===== src/rtl/uart_defs_pkg.sv =====
// Shared encodings for the UART MMIO port: TX/RX FSM states and the
// bit positions of the status/data word returned on CPU loads.
package uart_defs;

  typedef enum logic [1:0] {
    TX_IDLE  = 2'd0,
    TX_START = 2'd1,
    TX_DATA  = 2'd2,
    TX_STOP  = 2'd3
  } tx_state_e;

  typedef enum logic [1:0] {
    RX_IDLE  = 2'd0,
    RX_START = 2'd1,
    RX_DATA  = 2'd2,
    RX_STOP  = 2'd3
  } rx_state_e;

  localparam int RX_BYTE_LSB  = 0;
  localparam int TX_FULL_BIT  = 8;
  localparam int RX_VALID_BIT = 9;
  localparam int OVERRUN_BIT  = 10;
  localparam int TX_BUSY_BIT  = 11;

endpackage


===== src/rtl/uart_tx_fifo.sv =====
// Synchronous byte FIFO feeding the UART transmitter; head is readable
// combinationally. Pushes while full and pops while empty are ignored.
module uart_tx_fifo #(
  parameter int TX_DEPTH = 4,
  parameter int WIDTH    = 8
) (
  input  logic             clk,
  input  logic             rst,
  input  logic             push,
  input  logic [WIDTH-1:0] push_dat,
  input  logic             pop,
  output logic [WIDTH-1:0] pop_dat,
  output logic             full,
  output logic             empty
);

  localparam int AW = $clog2(TX_DEPTH);
  localparam logic [AW:0] PTR_ONE = {{AW{1'b0}}, 1'b1};

  logic [AW:0]      wptr_q, rptr_q;
  logic [WIDTH-1:0] mem_q [TX_DEPTH];

  // Extra pointer MSB distinguishes full from empty when the indices match.
  assign full    = (wptr_q[AW] != rptr_q[AW]) && (wptr_q[AW-1:0] == rptr_q[AW-1:0]);
  assign empty   = (wptr_q == rptr_q);
  assign pop_dat = mem_q[rptr_q[AW-1:0]];

  always_ff @(posedge clk or posedge rst) begin
    if (rst) begin
      wptr_q <= '0;
      rptr_q <= '0;
    end else begin
      if (push && !full) wptr_q <= wptr_q + PTR_ONE;
      if (pop && !empty) rptr_q <= rptr_q + PTR_ONE;
    end
  end

  always_ff @(posedge clk) begin
    if (push && !full) mem_q[wptr_q[AW-1:0]] <= push_dat;
  end

endmodule


===== src/rtl/uart_mmio_port.sv =====
// Memory-mapped 8N1 UART: CPU stores fill a TX FIFO drained by the TX FSM,
// the RX FSM fills a one-byte holding register, loads return status/data.
module uart_mmio_port
  import uart_defs::*;
#(
  parameter int CLKS_PER_BIT = 434,
  parameter int TX_DEPTH     = 4
) (
  input  logic        clk,
  input  logic        rst,
  input  logic        sel,
  input  logic        wr,
  input  logic        rd,
  input  logic [31:0] wdata,
  output logic [31:0] rdata,
  input  logic        rx,
  output logic        tx
);

  localparam int CW = $clog2(CLKS_PER_BIT);
  localparam logic [CW-1:0] CNT_ONE   = CW'(1);
  localparam logic [CW-1:0] BIT_LAST  = CW'(CLKS_PER_BIT - 1);
  localparam logic [CW-1:0] HALF_LAST = CW'(CLKS_PER_BIT / 2 - 1);

  logic       fifo_full, fifo_empty, fifo_push, fifo_pop;
  logic [7:0] fifo_head;
  logic       unused_wdata;

  assign unused_wdata = ^wdata[31:8];
  assign fifo_push    = sel & wr & ~fifo_full;

  uart_tx_fifo #(.TX_DEPTH(TX_DEPTH), .WIDTH(8)) u_fifo (
    .clk      (clk),
    .rst      (rst),
    .push     (fifo_push),
    .push_dat (wdata[7:0]),
    .pop      (fifo_pop),
    .pop_dat  (fifo_head),
    .full     (fifo_full),
    .empty    (fifo_empty)
  );

  tx_state_e       tx_state_q, tx_state_d;
  logic [CW-1:0]   tx_cnt_q, tx_cnt_d;
  logic [2:0]      tx_bit_q, tx_bit_d;
  logic [7:0]      tx_shift_q, tx_shift_d;
  logic            tx_q, tx_d;

  always_ff @(posedge clk or posedge rst) begin
    if (rst) begin
      tx_state_q <= TX_IDLE;
      tx_cnt_q   <= '0;
      tx_bit_q   <= '0;
      tx_shift_q <= '0;
      tx_q       <= 1'b1;
    end else begin
      tx_state_q <= tx_state_d;
      tx_cnt_q   <= tx_cnt_d;
      tx_bit_q   <= tx_bit_d;
      tx_shift_q <= tx_shift_d;
      tx_q       <= tx_d;
    end
  end

  always_comb begin
    tx_state_d = tx_state_q;
    tx_cnt_d   = tx_cnt_q;
    tx_bit_d   = tx_bit_q;
    tx_shift_d = tx_shift_q;
    fifo_pop   = 1'b0;
    case (tx_state_q)
      TX_IDLE: begin
        if (!fifo_empty) begin
          fifo_pop   = 1'b1;
          tx_shift_d = fifo_head;
          tx_cnt_d   = '0;
          tx_state_d = TX_START;
        end
      end
      TX_START: begin
        if (tx_cnt_q == BIT_LAST) begin
          tx_cnt_d   = '0;
          tx_bit_d   = '0;
          tx_state_d = TX_DATA;
        end else begin
          tx_cnt_d = tx_cnt_q + CNT_ONE;
        end
      end
      TX_DATA: begin
        if (tx_cnt_q == BIT_LAST) begin
          tx_cnt_d   = '0;
          tx_shift_d = {1'b0, tx_shift_q[7:1]};
          if (tx_bit_q == 3'd7) tx_state_d = TX_STOP;
          else                  tx_bit_d   = tx_bit_q + 3'd1;
        end else begin
          tx_cnt_d = tx_cnt_q + CNT_ONE;
        end
      end
      TX_STOP: begin
        if (tx_cnt_q == BIT_LAST) begin
          tx_cnt_d   = '0;
          tx_state_d = TX_IDLE;
        end else begin
          tx_cnt_d = tx_cnt_q + CNT_ONE;
        end
      end
      default: tx_state_d = TX_IDLE;
    endcase
    // Line level follows the next state so the output comes straight from a flop.
    case (tx_state_d)
      TX_START: tx_d = 1'b0;
      TX_DATA:  tx_d = tx_shift_d[0];
      default:  tx_d = 1'b1;
    endcase
  end

  assign tx = tx_q;

  rx_state_e       rx_state_q, rx_state_d;
  logic [CW-1:0]   rx_cnt_q, rx_cnt_d;
  logic [2:0]      rx_bit_q, rx_bit_d;
  logic [7:0]      rx_shift_q, rx_shift_d;
  logic            rx_meta_q, rx_s_q, rx_prev_q;
  logic [7:0]      rx_byte_q, rx_byte_d;
  logic            rx_valid_q, rx_valid_d, overrun_q, overrun_d;
  logic            rx_commit, rd_clr;

  always_ff @(posedge clk or posedge rst) begin
    if (rst) begin
      rx_meta_q  <= 1'b1;
      rx_s_q     <= 1'b1;
      rx_prev_q  <= 1'b1;
      rx_state_q <= RX_IDLE;
      rx_cnt_q   <= '0;
      rx_bit_q   <= '0;
      rx_shift_q <= '0;
      rx_byte_q  <= '0;
      rx_valid_q <= 1'b0;
      overrun_q  <= 1'b0;
    end else begin
      rx_meta_q  <= rx;
      rx_s_q     <= rx_meta_q;
      rx_prev_q  <= rx_s_q;
      rx_state_q <= rx_state_d;
      rx_cnt_q   <= rx_cnt_d;
      rx_bit_q   <= rx_bit_d;
      rx_shift_q <= rx_shift_d;
      rx_byte_q  <= rx_byte_d;
      rx_valid_q <= rx_valid_d;
      overrun_q  <= overrun_d;
    end
  end

  always_comb begin
    rx_state_d = rx_state_q;
    rx_cnt_d   = rx_cnt_q;
    rx_bit_d   = rx_bit_q;
    rx_shift_d = rx_shift_q;
    rx_commit  = 1'b0;
    case (rx_state_q)
      RX_IDLE: begin
        if (rx_prev_q && !rx_s_q) begin
          rx_cnt_d   = '0;
          rx_state_d = RX_START;
        end
      end
      RX_START: begin
        // Mid-bit check of the start bit; a high line here was only a glitch.
        if (rx_cnt_q == HALF_LAST) begin
          rx_cnt_d   = '0;
          rx_bit_d   = '0;
          rx_state_d = rx_s_q ? RX_IDLE : RX_DATA;
        end else begin
          rx_cnt_d = rx_cnt_q + CNT_ONE;
        end
      end
      RX_DATA: begin
        if (rx_cnt_q == BIT_LAST) begin
          rx_cnt_d   = '0;
          rx_shift_d = {rx_s_q, rx_shift_q[7:1]};
          if (rx_bit_q == 3'd7) rx_state_d = RX_STOP;
          else                  rx_bit_d   = rx_bit_q + 3'd1;
        end else begin
          rx_cnt_d = rx_cnt_q + CNT_ONE;
        end
      end
      RX_STOP: begin
        if (rx_cnt_q == BIT_LAST) begin
          rx_cnt_d   = '0;
          rx_commit  = rx_s_q;
          rx_state_d = RX_IDLE;
        end else begin
          rx_cnt_d = rx_cnt_q + CNT_ONE;
        end
      end
      default: rx_state_d = RX_IDLE;
    endcase
  end

  // A load in the commit cycle consumes the old flags, so overrun is not raised.
  assign rd_clr     = sel & rd;
  assign rx_valid_d = rx_commit | (rx_valid_q & ~rd_clr);
  assign overrun_d  = ~rd_clr & (overrun_q | (rx_commit & rx_valid_q));
  assign rx_byte_d  = rx_commit ? rx_shift_q : rx_byte_q;

  always_comb begin
    rdata                       = '0;
    rdata[RX_BYTE_LSB +: 8]     = rx_byte_q;
    rdata[TX_FULL_BIT]          = fifo_full;
    rdata[RX_VALID_BIT]         = rx_valid_q;
    rdata[OVERRUN_BIT]          = overrun_q;
    rdata[TX_BUSY_BIT]          = (tx_state_q != TX_IDLE) | ~fifo_empty;
  end

endmodule


===== config.mk =====
export PLATFORM = asap7
export DESIGN_NAME = uart_mmio_port
export DESIGN_NICKNAME = d
export VERILOG_FILES = /design/src/rtl/uart_defs_pkg.sv /design/src/rtl/uart_tx_fifo.sv /design/src/rtl/uart_mmio_port.sv
export SDC_FILE = /design/constraint.sdc
export NUM_CORES = 1
export LEC_CHECK = 0
export BUFFER_PORTS_ARGS = -buffer_cell BUFx2_ASAP7_75t_R
export CAP_MARGIN = 10
export CORE_MARGIN = 1.5
export CORE_UTILIZATION = 55
export CORNER = TC
export CTS_BUF_LIST = BUFx16f_ASAP7_75t_R
export CTS_CLUSTER_SIZE = 16
export DETAILED_ROUTE_END_ITERATION = 10
export GPL_ROUTABILITY_DRIVEN = 0
export GPL_TIMING_DRIVEN = 1
export PLACE_DENSITY_LB_ADDON = 0.3
export SETUP_SLACK_MARGIN = 10.0
export SLEW_MARGIN = 10
export SYNTH_ARGS = -nofsm -noshare
export SYNTH_HDL_FRONTEND = slang
export SYNTH_SLANG_ARGS = --single-unit

===== constraint.sdc =====
# times in ps, capacitances in fF
create_clock -name clk -period 920 [get_ports clk]
set_clock_uncertainty 15 [all_clocks]
set_input_delay 184 -clock clk [delete_from_list [all_inputs] [get_ports clk]]
set_output_delay 184 -clock clk [all_outputs]
set_load 0.5 [all_outputs]

==> results of run 1 <==
-- metrics by stage --
stage | setup WS (ps) | utilization
detailed placement | 471.3 | 0.6003
global placement | 471.4 | 0.6003
global route | 409.2 | 0.6316
finish | 417.5 | 0.6316
CTS | 417.8 | 0.6316
floorplan | 470.7 | -
-- registers in the layout, summed over array words and instances (netlist names) --
signal and cells:
rx_bit_q 3, overrun_q 1, tx_state_q 2, rx_meta_q 1
u_fifo.mem_q 32, u_fifo.rptr_q 3, u_fifo.wptr_q 3, rx_shift_q 8
tx 1, rx_cnt_q 9, rx_s_q 1, tx_cnt_q 9
rx_state_q 2, tx_bit_q 3, tx_shift_q 8, rx_valid_q 1
rx_byte_q 8, rx_prev_q 1
-- worst paths after layout --
check / slack (ps) / startpoint / end
hold / removal: 33 / rx_meta_q / rx_s_q
setup reg to reg: 530 / u_fifo.rptr_q[1] / u_fifo.wptr_q[2]
hold reg to reg: 33 / rx_meta_q / rx_s_q
setup / recovery: 418 / u_fifo.rptr_q[1] / rdata[11]
max in group asynchronous: 621 / rst / rx_meta_q
min in group asynchronous: 177 / rst / tx_cnt_q[5]
-- cell usage after synthesis (all sizes together) (5+ instances only) --
library cell / count
INV: 64
OAI21: 14
BUF: 42
AOI21: 14
AND3: 10
OA21: 38
AO21: 41
DFFHQN: 32
OA211: 19
OR3: 20
XNOR2: 8
AND2: 19
XOR2: 5
NOR2: 24
OR4: 5
AO221: 6
OR2: 7
DFFASRHQN: 64
NAND2: 50
OR5: 6
-- cells in the final DEF (no fill, tap or decap), types with 2 or more instances in the layout --
| cell type | Yosys | routed |
|---|---|---|
| OR5x1 | 6 | 6 |
| TIEHIx1 | 1 | 64 |
| BUFx3 | 3 | 2 |
| OR4x1 | 5 | 5 |
| OA21x2 | 38 | 38 |
| AO21x1 | 41 | 41 |
| OA211x2 | 19 | 19 |
| INVx3 | 1 | 4 |
| XNOR2x1 | 2 | 2 |
| AND2x2 | 18 | 18 |
| AOI21x1 | 14 | 14 |
| XNOR2x2 | 6 | 6 |
| INVx2 | 1 | 3 |
| AND4x1 | 4 | 4 |
| TIELOx1 | 1 | 20 |
| AND3x1 | 8 | 8 |
| BUFx2 | 35 | 26 |
| BUFx16f | 0 | 10 |
| NOR2x1 | 24 | 24 |
| NAND2x1 | 50 | 50 |
| AND3x2 | 2 | 2 |
| OR3x1 | 19 | 19 |
| OAI21x1 | 14 | 14 |
| DFFASRHQNx1 | 64 | 64 |
| XOR2x2 | 5 | 5 |
| OR2x2 | 7 | 7 |
| INVx1 | 62 | 61 |
| AO221x1 | 6 | 6 |
| DFFHQNx1 | 32 | 32 |
-- cell type report --
cell class / instances / share of cell area
Multi-Input combinational cell: 298 / 0.3854
Tie cell: 84 / 0.04656
Clock inverter: 6 / 0.008869
Timing Repair Buffer: 28 / 0.02624
Clock buffer: 10 / 0.04065
Inverter: 64 / 0.03622
Tap cell: 82 / 0.03030
Sequential cell: 96 / 0.4257
-- logic make-up after synthesis --
group / after synthesis / share of synthesized area
AND/OR/NAND/NOR: 148 / 0.1942
flip-flops: 96 / 0.4776
AO/OA/AOI/OAI: 137 / 0.2081
buffers and inverters: 106 / 0.08872
other: 2 / 0.001244
XOR/XNOR: 13 / 0.03006
-- where the power goes --
part | leakage, nW | switching [mW] | internal, mW | total (mW)
sequential | 17.5 | 0.0248 | 0.147 | 0.171
combinational | 37.6 | 0.0457 | 0.0570 | 0.103
clock | 5.67 | 0.0508 | 0.0774 | 0.128
total | 60.8 | 0.121 | 0.281 | 0.402
-- metal layers --
metal | up-vias | part of all wire
M7 | - | 0
M6 | 0 | 0
M5 | 0 | 0.033
M4 | 35 | 0.084
M3 | 229 | 0.49
M2 | 2437 | 0.40
M1 | 1716 | -
-- worst reg2reg max path: cells and delay by family, from the launching register on --
| family | cells | stage delay [ps] |
|---|---|---|
| buffers and inverters | 1 | 50 |
| and+or+nand+nor | 3 | 145 |
| xor gates and xnor gates | 2 | 108 |
| DFF | 1 | 55 |
==> out/metrics.cfg, run 1 <==
[layout]
n_antenna_cell = 0
fin_cells = 668
syn_to_final_growth_pct = 12.19
regArea_um2 = 33.59
multi_input_area_um2 = 30.41
final.fill_count = 637
drive_above_1_share = 0.2509
nets = 619
fin_area_um2 = 78.91

[yosys]
synth_area_leader_cell = DFFASRHQNx1
synth_cell_types = 39
ys.flop_type = DFFASRHQNx1
synth_warnings = 1
synthArstFlopShare = 0.6667
synth_area_um2 = 70.33
yosysTopAreaCellShare = 0.3449
synthTopCellsByArea = DFFASRHQNx1, DFFHQNx1, NAND2x1, OA21x2, AO21x1
yosysSeqAreaShare = 0.4776
synthCells = 502
synth-seq-cells = 96
syn_avg_cell_area_um2 = 0.1401

[timing]
setup_viol = 0
relSlewSlack = 0.3757
min_period_over_period = 0.5462
rsz0062_at_grt = false
whs_ps = 33.44
finalHoldViolations = 0
final.setup.tns_ps = 0
maxSlewViolCount = 0
fin_crit_ps = 502.5
tightest_slew_ps = 199.8
fmax_mhz = 1990

[cts]
cts_setup_buffers = 0
ctsHoldBuffers = 0
cts_sinks = 96
path_clk_slew_ps = 13
clock_path_buffers = 2
ctsResizeCount = 0
cts_root_buf = BUFx16f
cts_tree = done
htreeDepth = 3
cts_inserted_buffers = 9
insertion_delay_ps = 49

[setup_path]
cpLargestDelayFamily = buffers and inverters
max_stage_delay_ps = 55
worstSetupEndpointType = primary output
worstPathRequired_ps = 721
worst-path-buf-inv = 3
startpoint_type = flop
crit_type = reg2out
cp_num_cells = 6
worstRegToRegCells = 6
slowest_stage = BUFx3
worstPathMaxFanout = 35
arrival_ps = 303
path_cells = BUFx3, XOR2x2, NOR2x1, AND3x2, INVx2, BUFx2

[drt]
wl_m3_um = 524
wl_mm = 1.079
num_vias = 4417
drt_iter0_markers = 77
wl_m2_um = 427
drc_errors = 0
dr_wl_m4_um = 91
vias_per_cell = 6.612
post_drt_wl_per_cell_um = 1.615
first_pass_iters = 4
detail-route-antenna-nets = 0

[floorplan]
ios = 71
start_util = 0.5630
die_h_um = 14.31
dieArea_um2 = 204.7
die_w_um = 14.31
rows = 41
core_area_um2 = 124.9

[power]
p_leak_nw = 60.84
peakVddDrop_mv = 2.502
total_power_mw = 0.4024
powerDensity_mw_per_mm2 = 5099

[hold_path]
hold_depth = 1
holdCritPathClass = reg2reg

[status]
status = completed

[global_route]
grt-ovfl-total = 0
use_m3 = 0.1301
grt.busiest_layer = M2
use_m4 = 0.02054
grt_max_degree = 65
track_usage = 0.06621
grt_use_m2 = 0.1485
grt_pass1_wl_mm = 1.846
grt_pass1_vias = 4067

[placed_design]
port_buffers = 26
placed_cell_area_um2 = 75.00
post-dp-hpwl_um = 745.2
dp.cells = 652

[run]
drv_cap = 0

(Power assumes the default switching activity.)
==> run 2: changes to the inputs <==
==> constraint.sdc (replaced) <==
# times in ps, capacitances in fF
create_clock -name clk -period 480 [get_ports clk]
set_clock_uncertainty 15 [all_clocks]
set_input_delay 96 -clock clk [delete_from_list [all_inputs] [get_ports clk]]
set_output_delay 96 -clock clk [all_outputs]
set_load 0.5 [all_outputs]
==> run 2 against run 1 <==
  * Clock-buffer cell count fell by 1
  * Setup slack got worse by 330 ps
  * Critical path type unchanged
  * Design area shrank 0.55%
  * Non-clock buffer count rose by 1
  * Total power up 86%
  * Global-route usage about the same
  * Via count down 1.6%
  * Die area unchanged
  * Utilization down 0.35 points
  * Critical endpoint unchanged
  * Sequential cell count stayed put
  * Critical path depth down 2
  * Routed wire length down 0.19%
==> out/metrics.cfg, run 2 (synthesis results as in run 1) <==
[cts]
cts_setup_buffers = 0  ; unchanged
path_clk_slew_ps = 12  ; was 13 ps
cts_root_buf = BUFx16f  ; unchanged
ctsHoldBuffers = 0  ; unchanged
cts_inserted_buffers = 9  ; unchanged
insertion_delay_ps = 50  ; was 49 ps
ctsResizeCount = 0  ; unchanged
clock_path_buffers = 2  ; unchanged
cts_tree = done  ; unchanged
htreeDepth = 3  ; unchanged
cts_sinks = 96  ; unchanged

[setup_path]
crit_type = reg2out  ; unchanged
worstPathMaxFanout = 11  ; was 35
cpLargestDelayFamily = simple AND/OR/NAND/NOR gates  ; was buffers and inverters
worstPathRequired_ps = 369  ; was 721 ps
worstRegToRegCells = 5  ; was 6
path_cells = AND2x2, AND3x2, INVx2, BUFx2  ; was BUFx3, XOR2x2, NOR2x1, AND3x2, INVx2, BUFx2
max_stage_delay_ps = 92  ; was 55 ps
cp_num_cells = 4  ; was 6
arrival_ps = 279  ; was 303 ps
startpoint_type = flop  ; unchanged
worst-path-buf-inv = 2  ; was 3
slowest_stage = DFFASRHQNx1  ; was BUFx3
worstSetupEndpointType = primary output  ; unchanged

[timing]
fin_crit_ps = 389.6
fmax_mhz = 2567
maxSlewViolCount = 0  ; unchanged
setup_viol = 0  ; unchanged
finalHoldViolations = 0  ; unchanged
setup_ws_ps = 90.44  ; was 417.5 ps
rsz0062_at_grt = false  ; unchanged
tightest_slew_ps = 197.6  ; was 199.8 ps
relSlewSlack = 0.3824  ; was 0.3757
final.setup.tns_ps = 0  ; unchanged
whs_ps = 32.68  ; was 33.44 ps
min_period_over_period = 0.8116

[layout]
final_cell_mix = DFFASRHQNx1, TIEHIx1, INVx1, NAND2x1, AO21x1  ; unchanged
n_antenna_cell = 0  ; unchanged
drive_above_1_share = 0.2487  ; was 0.2509
fin_cells = 669  ; was 668
syn_to_final_growth_pct = 11.57  ; was 12.19%
largest_register_ffs = 32  ; unchanged
nets = 620  ; was 619

[global_route]
grt_max_degree = 45  ; was 65
grt-ovfl-total = 0  ; unchanged
track_usage = 0.06597  ; was 0.06621
grt_pass1_wl_mm = 1.848  ; was 1.846 mm
grt_pass1_vias = 4134  ; was 4067

[power]
p_leak_nw = 60.49  ; was 60.84 nW
powerDensity_mw_per_mm2 = 9554  ; was 5099 mW/mm²
peakVddDrop_mv = 7.149  ; was 2.502 mV
total_power_mw = 0.7497  ; was 0.4024 mW

[floorplan]
rows = 41  ; unchanged
die_w_um = 14.31  ; unchanged
dieArea_um2 = 204.7  ; unchanged
die_h_um = 14.31  ; unchanged
core_area_um2 = 124.9  ; unchanged
start_util = 0.5630  ; unchanged
ios = 71  ; unchanged

[drt]
vias_per_cell = 6.499  ; was 6.612
wl_mm = 1.077  ; was 1.079 mm
first_pass_iters = 4  ; unchanged
detail-route-antenna-nets = 0  ; unchanged
post_drt_wl_per_cell_um = 1.610  ; was 1.615 µm
dr_wl_m4_um = 89  ; was 91 µm
drc_errors = 0  ; unchanged
num_vias = 4348  ; was 4417
wl_m2_um = 433  ; was 427 µm
drt_iter0_markers = 144  ; was 77
wl_m3_um = 522  ; was 524 µm

[hold_path]
holdCritPathClass = reg2reg  ; unchanged
hold_depth = 1  ; unchanged

[placed_design]
post-dp-hpwl_um = 782  ; was 745.2 µm
port_buffers = 26  ; unchanged
dp.cells = 653  ; was 652
dpl_worst_slack_ps = 116.8  ; was 471.3 ps

[status]
status = completed  ; unchanged

[run]
drv_cap = 0  ; unchanged

run 2: final timing paths:
kind                       slack [ps]          start            to
max                                90  tx_state_q[1]     rdata[11]
min                                33      rx_meta_q        rx_s_q
max reg2reg                       111  rx_state_q[0]   rx_cnt_q[8]
min reg2reg                        33      rx_meta_q        rx_s_q
max in group asynchronous         272            rst   rx_cnt_q[8]
min in group asynchronous          76            rst  rx_byte_q[2]
run 2: layout make-up:
cell class / count / area (µm²)
clock buffers: 9 / 2.887
clock inverters: 7 / 0.4374
fillers: 643 / 46.47
inverters: 64 / 2.858
multi-input cells: 298 / 30.41
flip-flops and latches: 96 / 33.59
well taps: 82 / 2.391
tie cells: 84 / 3.674
repair buffers: 29 / 2.216
run 2: worst reg2reg max path, stage by stage, from the launching register on:
cell and delay (ps):
DFFASRHQNx1 95, OA211x2 71, OR5x1 67, OR5x1 63
XNOR2x1 18, AND2x4 21
run 2: power breakdown:
group | switching (mW) | internal, mW
registers | 0.0476 | 0.281
clock network | 0.0913 | 0.133
logic | 0.0873 | 0.109
run 2: metal layers:
| metal | vias up | track usage | part of all wire |
|---|---|---|---|
| M5 | 0 | 0.02360 | 0.030 |
| M1 | 1718 | - | - |
| M2 | 2369 | 0.1531 | 0.40 |
| M6 | 0 | 0 | 0 |
| M7 | - | 0 | 0 |
| M4 | 30 | 0.01902 | 0.083 |
| M3 | 231 | 0.1282 | 0.48 |
run 2: through the flow:
step / util / instance area [µm²]
3_3_place_gp: 0.6015 / 75.15
4_1_cts: 0.6281 / 78.47
5_1_grt: 0.6281 / 78.47
3_5_place_dp: 0.6015 / 75.15
6_report: 0.6281 / 78.47
2_1_floorplan: - / 73.92
==> run 3: changes to the inputs <==
==> constraint.sdc (replaced) <==
# times in ps, capacitances in fF
create_clock -name clk -period 390 [get_ports clk]
set_clock_uncertainty 15 [all_clocks]
set_input_delay 78 -clock clk [delete_from_list [all_inputs] [get_ports clk]]
set_output_delay 78 -clock clk [all_outputs]
set_load 0.5 [all_outputs]
==> run 3 against run 2 <==
  * Total power up 26%
  * Utilization up 0.82 points
  * Cell count up 1.5%
  * Design area up 1.3%
  * Sequential share of layout area down 0.55 points
  * Hold slack worse by 16 ps
  * Critical path type unchanged
  * Largest power group unchanged
==> out/metrics.cfg, run 3 (synthesis results as in run 1) <==
[timing]
setup_ws_ps = 30.68  ; was 90.44 ps
min_period_over_period = 0.9213
maxSlewViolCount = 0  ; unchanged
fin_crit_ps = 359.3
finalHoldViolations = 0  ; unchanged
rsz0062_at_grt = false  ; unchanged
setup_viol = 0  ; unchanged
tightest_slew_ps = 131.4  ; was 197.6 ps
fmax_mhz = 2783
relSlewSlack = 0.5895  ; was 0.3824
final.setup.tns_ps = 0  ; unchanged

[power]
total_power_mw = 0.9446  ; was 0.7497 mW
pwr-share-comb = 0.271  ; was 0.263
powerDensity_mw_per_mm2 = 11880  ; was 9554 mW/mm²
p_leak_nw = 62.39  ; was 60.49 nW
swShare = 0.2957  ; was 0.3017
switchingPower_mw = 0.2793  ; was 0.2262 mW
pwr-share-seq = 0.421  ; was 0.439
peakVddDrop_mv = 6.533  ; was 7.149 mV
power.share.clock = 0.308  ; was 0.299
internal-power_mw = 0.6652  ; was 0.5234 mW

[setup_path]
startpoint_type = flop  ; unchanged
worstPathRequired_ps = 297  ; was 369 ps
crit_type = reg2out  ; unchanged
worstPathMaxFanout = 7  ; was 11
arrival_ps = 266  ; was 279 ps
worstSetupEndpointType = primary output  ; unchanged

[global_route]
grt_pass1_vias = 4067  ; was 4134
grt_max_degree = 35  ; was 45
grt_pass1_wl_mm = 1.839  ; was 1.848 mm
grt-ovfl-total = 0  ; unchanged
track_usage = 0.06687  ; was 0.06597

[drt]
drt_iter0_markers = 93  ; was 144
detail-route-antenna-nets = 0  ; unchanged
vias_per_cell = 6.487  ; was 6.499
drc_errors = 0  ; unchanged
first_pass_iters = 4  ; unchanged
wl_mm = 1.100  ; was 1.077 mm
post_drt_wl_per_cell_um = 1.620  ; was 1.610 µm
num_vias = 4405  ; was 4348

[placed_design]
dpl_worst_slack_ps = 62.60  ; was 116.8 ps
port_buffers = 26  ; unchanged
post-dp-hpwl_um = 794.8  ; was 782 µm

[layout]
n_antenna_cell = 0  ; unchanged
final_cell_mix = DFFASRHQNx1, TIEHIx1, INVx1, NAND2x1, AO21x1  ; unchanged
utilization = 0.6362  ; was 0.6281
largest_register_ffs = 32  ; unchanged
syn_to_final_growth_pct = 13.02  ; was 11.57%
nets = 630  ; was 620
drive_above_1_share = 0.2613  ; was 0.2487

[cts]
cts_sinks = 96  ; unchanged
clock_path_buffers = 2  ; unchanged
ctsHoldBuffers = 0  ; unchanged
path_clk_slew_ps = 13  ; was 12 ps
ctsResizeCount = 0  ; unchanged
cts_tree = done  ; unchanged
htreeDepth = 3  ; unchanged
insertion_delay_ps = 49  ; was 50 ps
cts_inserted_buffers = 9  ; unchanged
cts_setup_buffers = 0  ; unchanged
cts_root_buf = BUFx16f  ; unchanged

[hold_path]
holdCritPathClass = in2reg  ; was reg2reg

[floorplan]
die_h_um = 14.31  ; unchanged
die_w_um = 14.31  ; unchanged
dieArea_um2 = 204.7  ; unchanged
ios = 71  ; unchanged
start_util = 0.5630  ; unchanged
core_area_um2 = 124.9  ; unchanged
rows = 41  ; unchanged

[run]
drv_cap = 0  ; unchanged

[status]
status = completed  ; unchanged

-- run 3: cell count changes in the layout (fill, tap and decap cells not counted), sizes merged --
cell | previous run | this run
INV | 71 | 70
BUF | 38 | 49
-- run 3: area by class of cell --
cell class,instances,area [µm²]
clock inverters,6,0.3208
fillers,662,45.45
flip-flops and latches,96,33.59
clock buffers,10,3.208
repair buffers,39,3.033
well taps,82,2.391
inverters,64,2.858
tie cells,84,3.674
multi-input cells,298,30.41
-- run 3: metal layers --
metal  track usage  routed length [µm]  vias to the layer above
M6               0                   0                        0
M2          0.1479                 429                     2426
M1               -                   -                     1738
M4         0.02377                  93                       31
M3          0.1347                 548                      210
M7               0                   0                        -
M5         0.02105                  28                        0
-- run 3: per-stage QoR --
stage               cells  cell area, µm²  hold WS [ps]
detailed placement    663           75.96         32.44
global placement      663           75.96         31.96
CTS                   679           79.49         15.58
finish                679           79.49         16.98
floorplan             584           73.92         31.63
global route          679           79.49         15.37
-- run 3: worst paths after layout --
check	cells past startpoint	from	to	slack (ps)
max	5	u_fifo.wptr_q[1]	rdata[11]	31
min	1	rx	rx_meta_q	17
max reg2reg	6	tx_cnt_q[2]	tx	59
min reg2reg	1	rx_meta_q	rx_s_q	32
max in group asynchronous	3	rst	u_fifo.rptr_q[0]	220
min in group asynchronous	2	rst	rx_byte_q[6]	42
-- run 3: critical path, stage by stage, from the launching register on --
cell,delay (ps)
DFFASRHQNx1,75
XOR2x2,40
NOR2x1,16
AND3x2,43
INVx2,19
BUFx2,24
-- run 3: power by group through the flow --
stage	combinational, mW	sequential, mW	clock, mW
3_3_place_gp	0.252	0.402	0
6_report	0.256	0.397	0.291
2_1_floorplan	0.236	0.400	0
5_1_grt	0.271	0.402	0.303
4_1_cts	0.257	0.398	0.293
3_5_place_dp	0.255	0.402	0
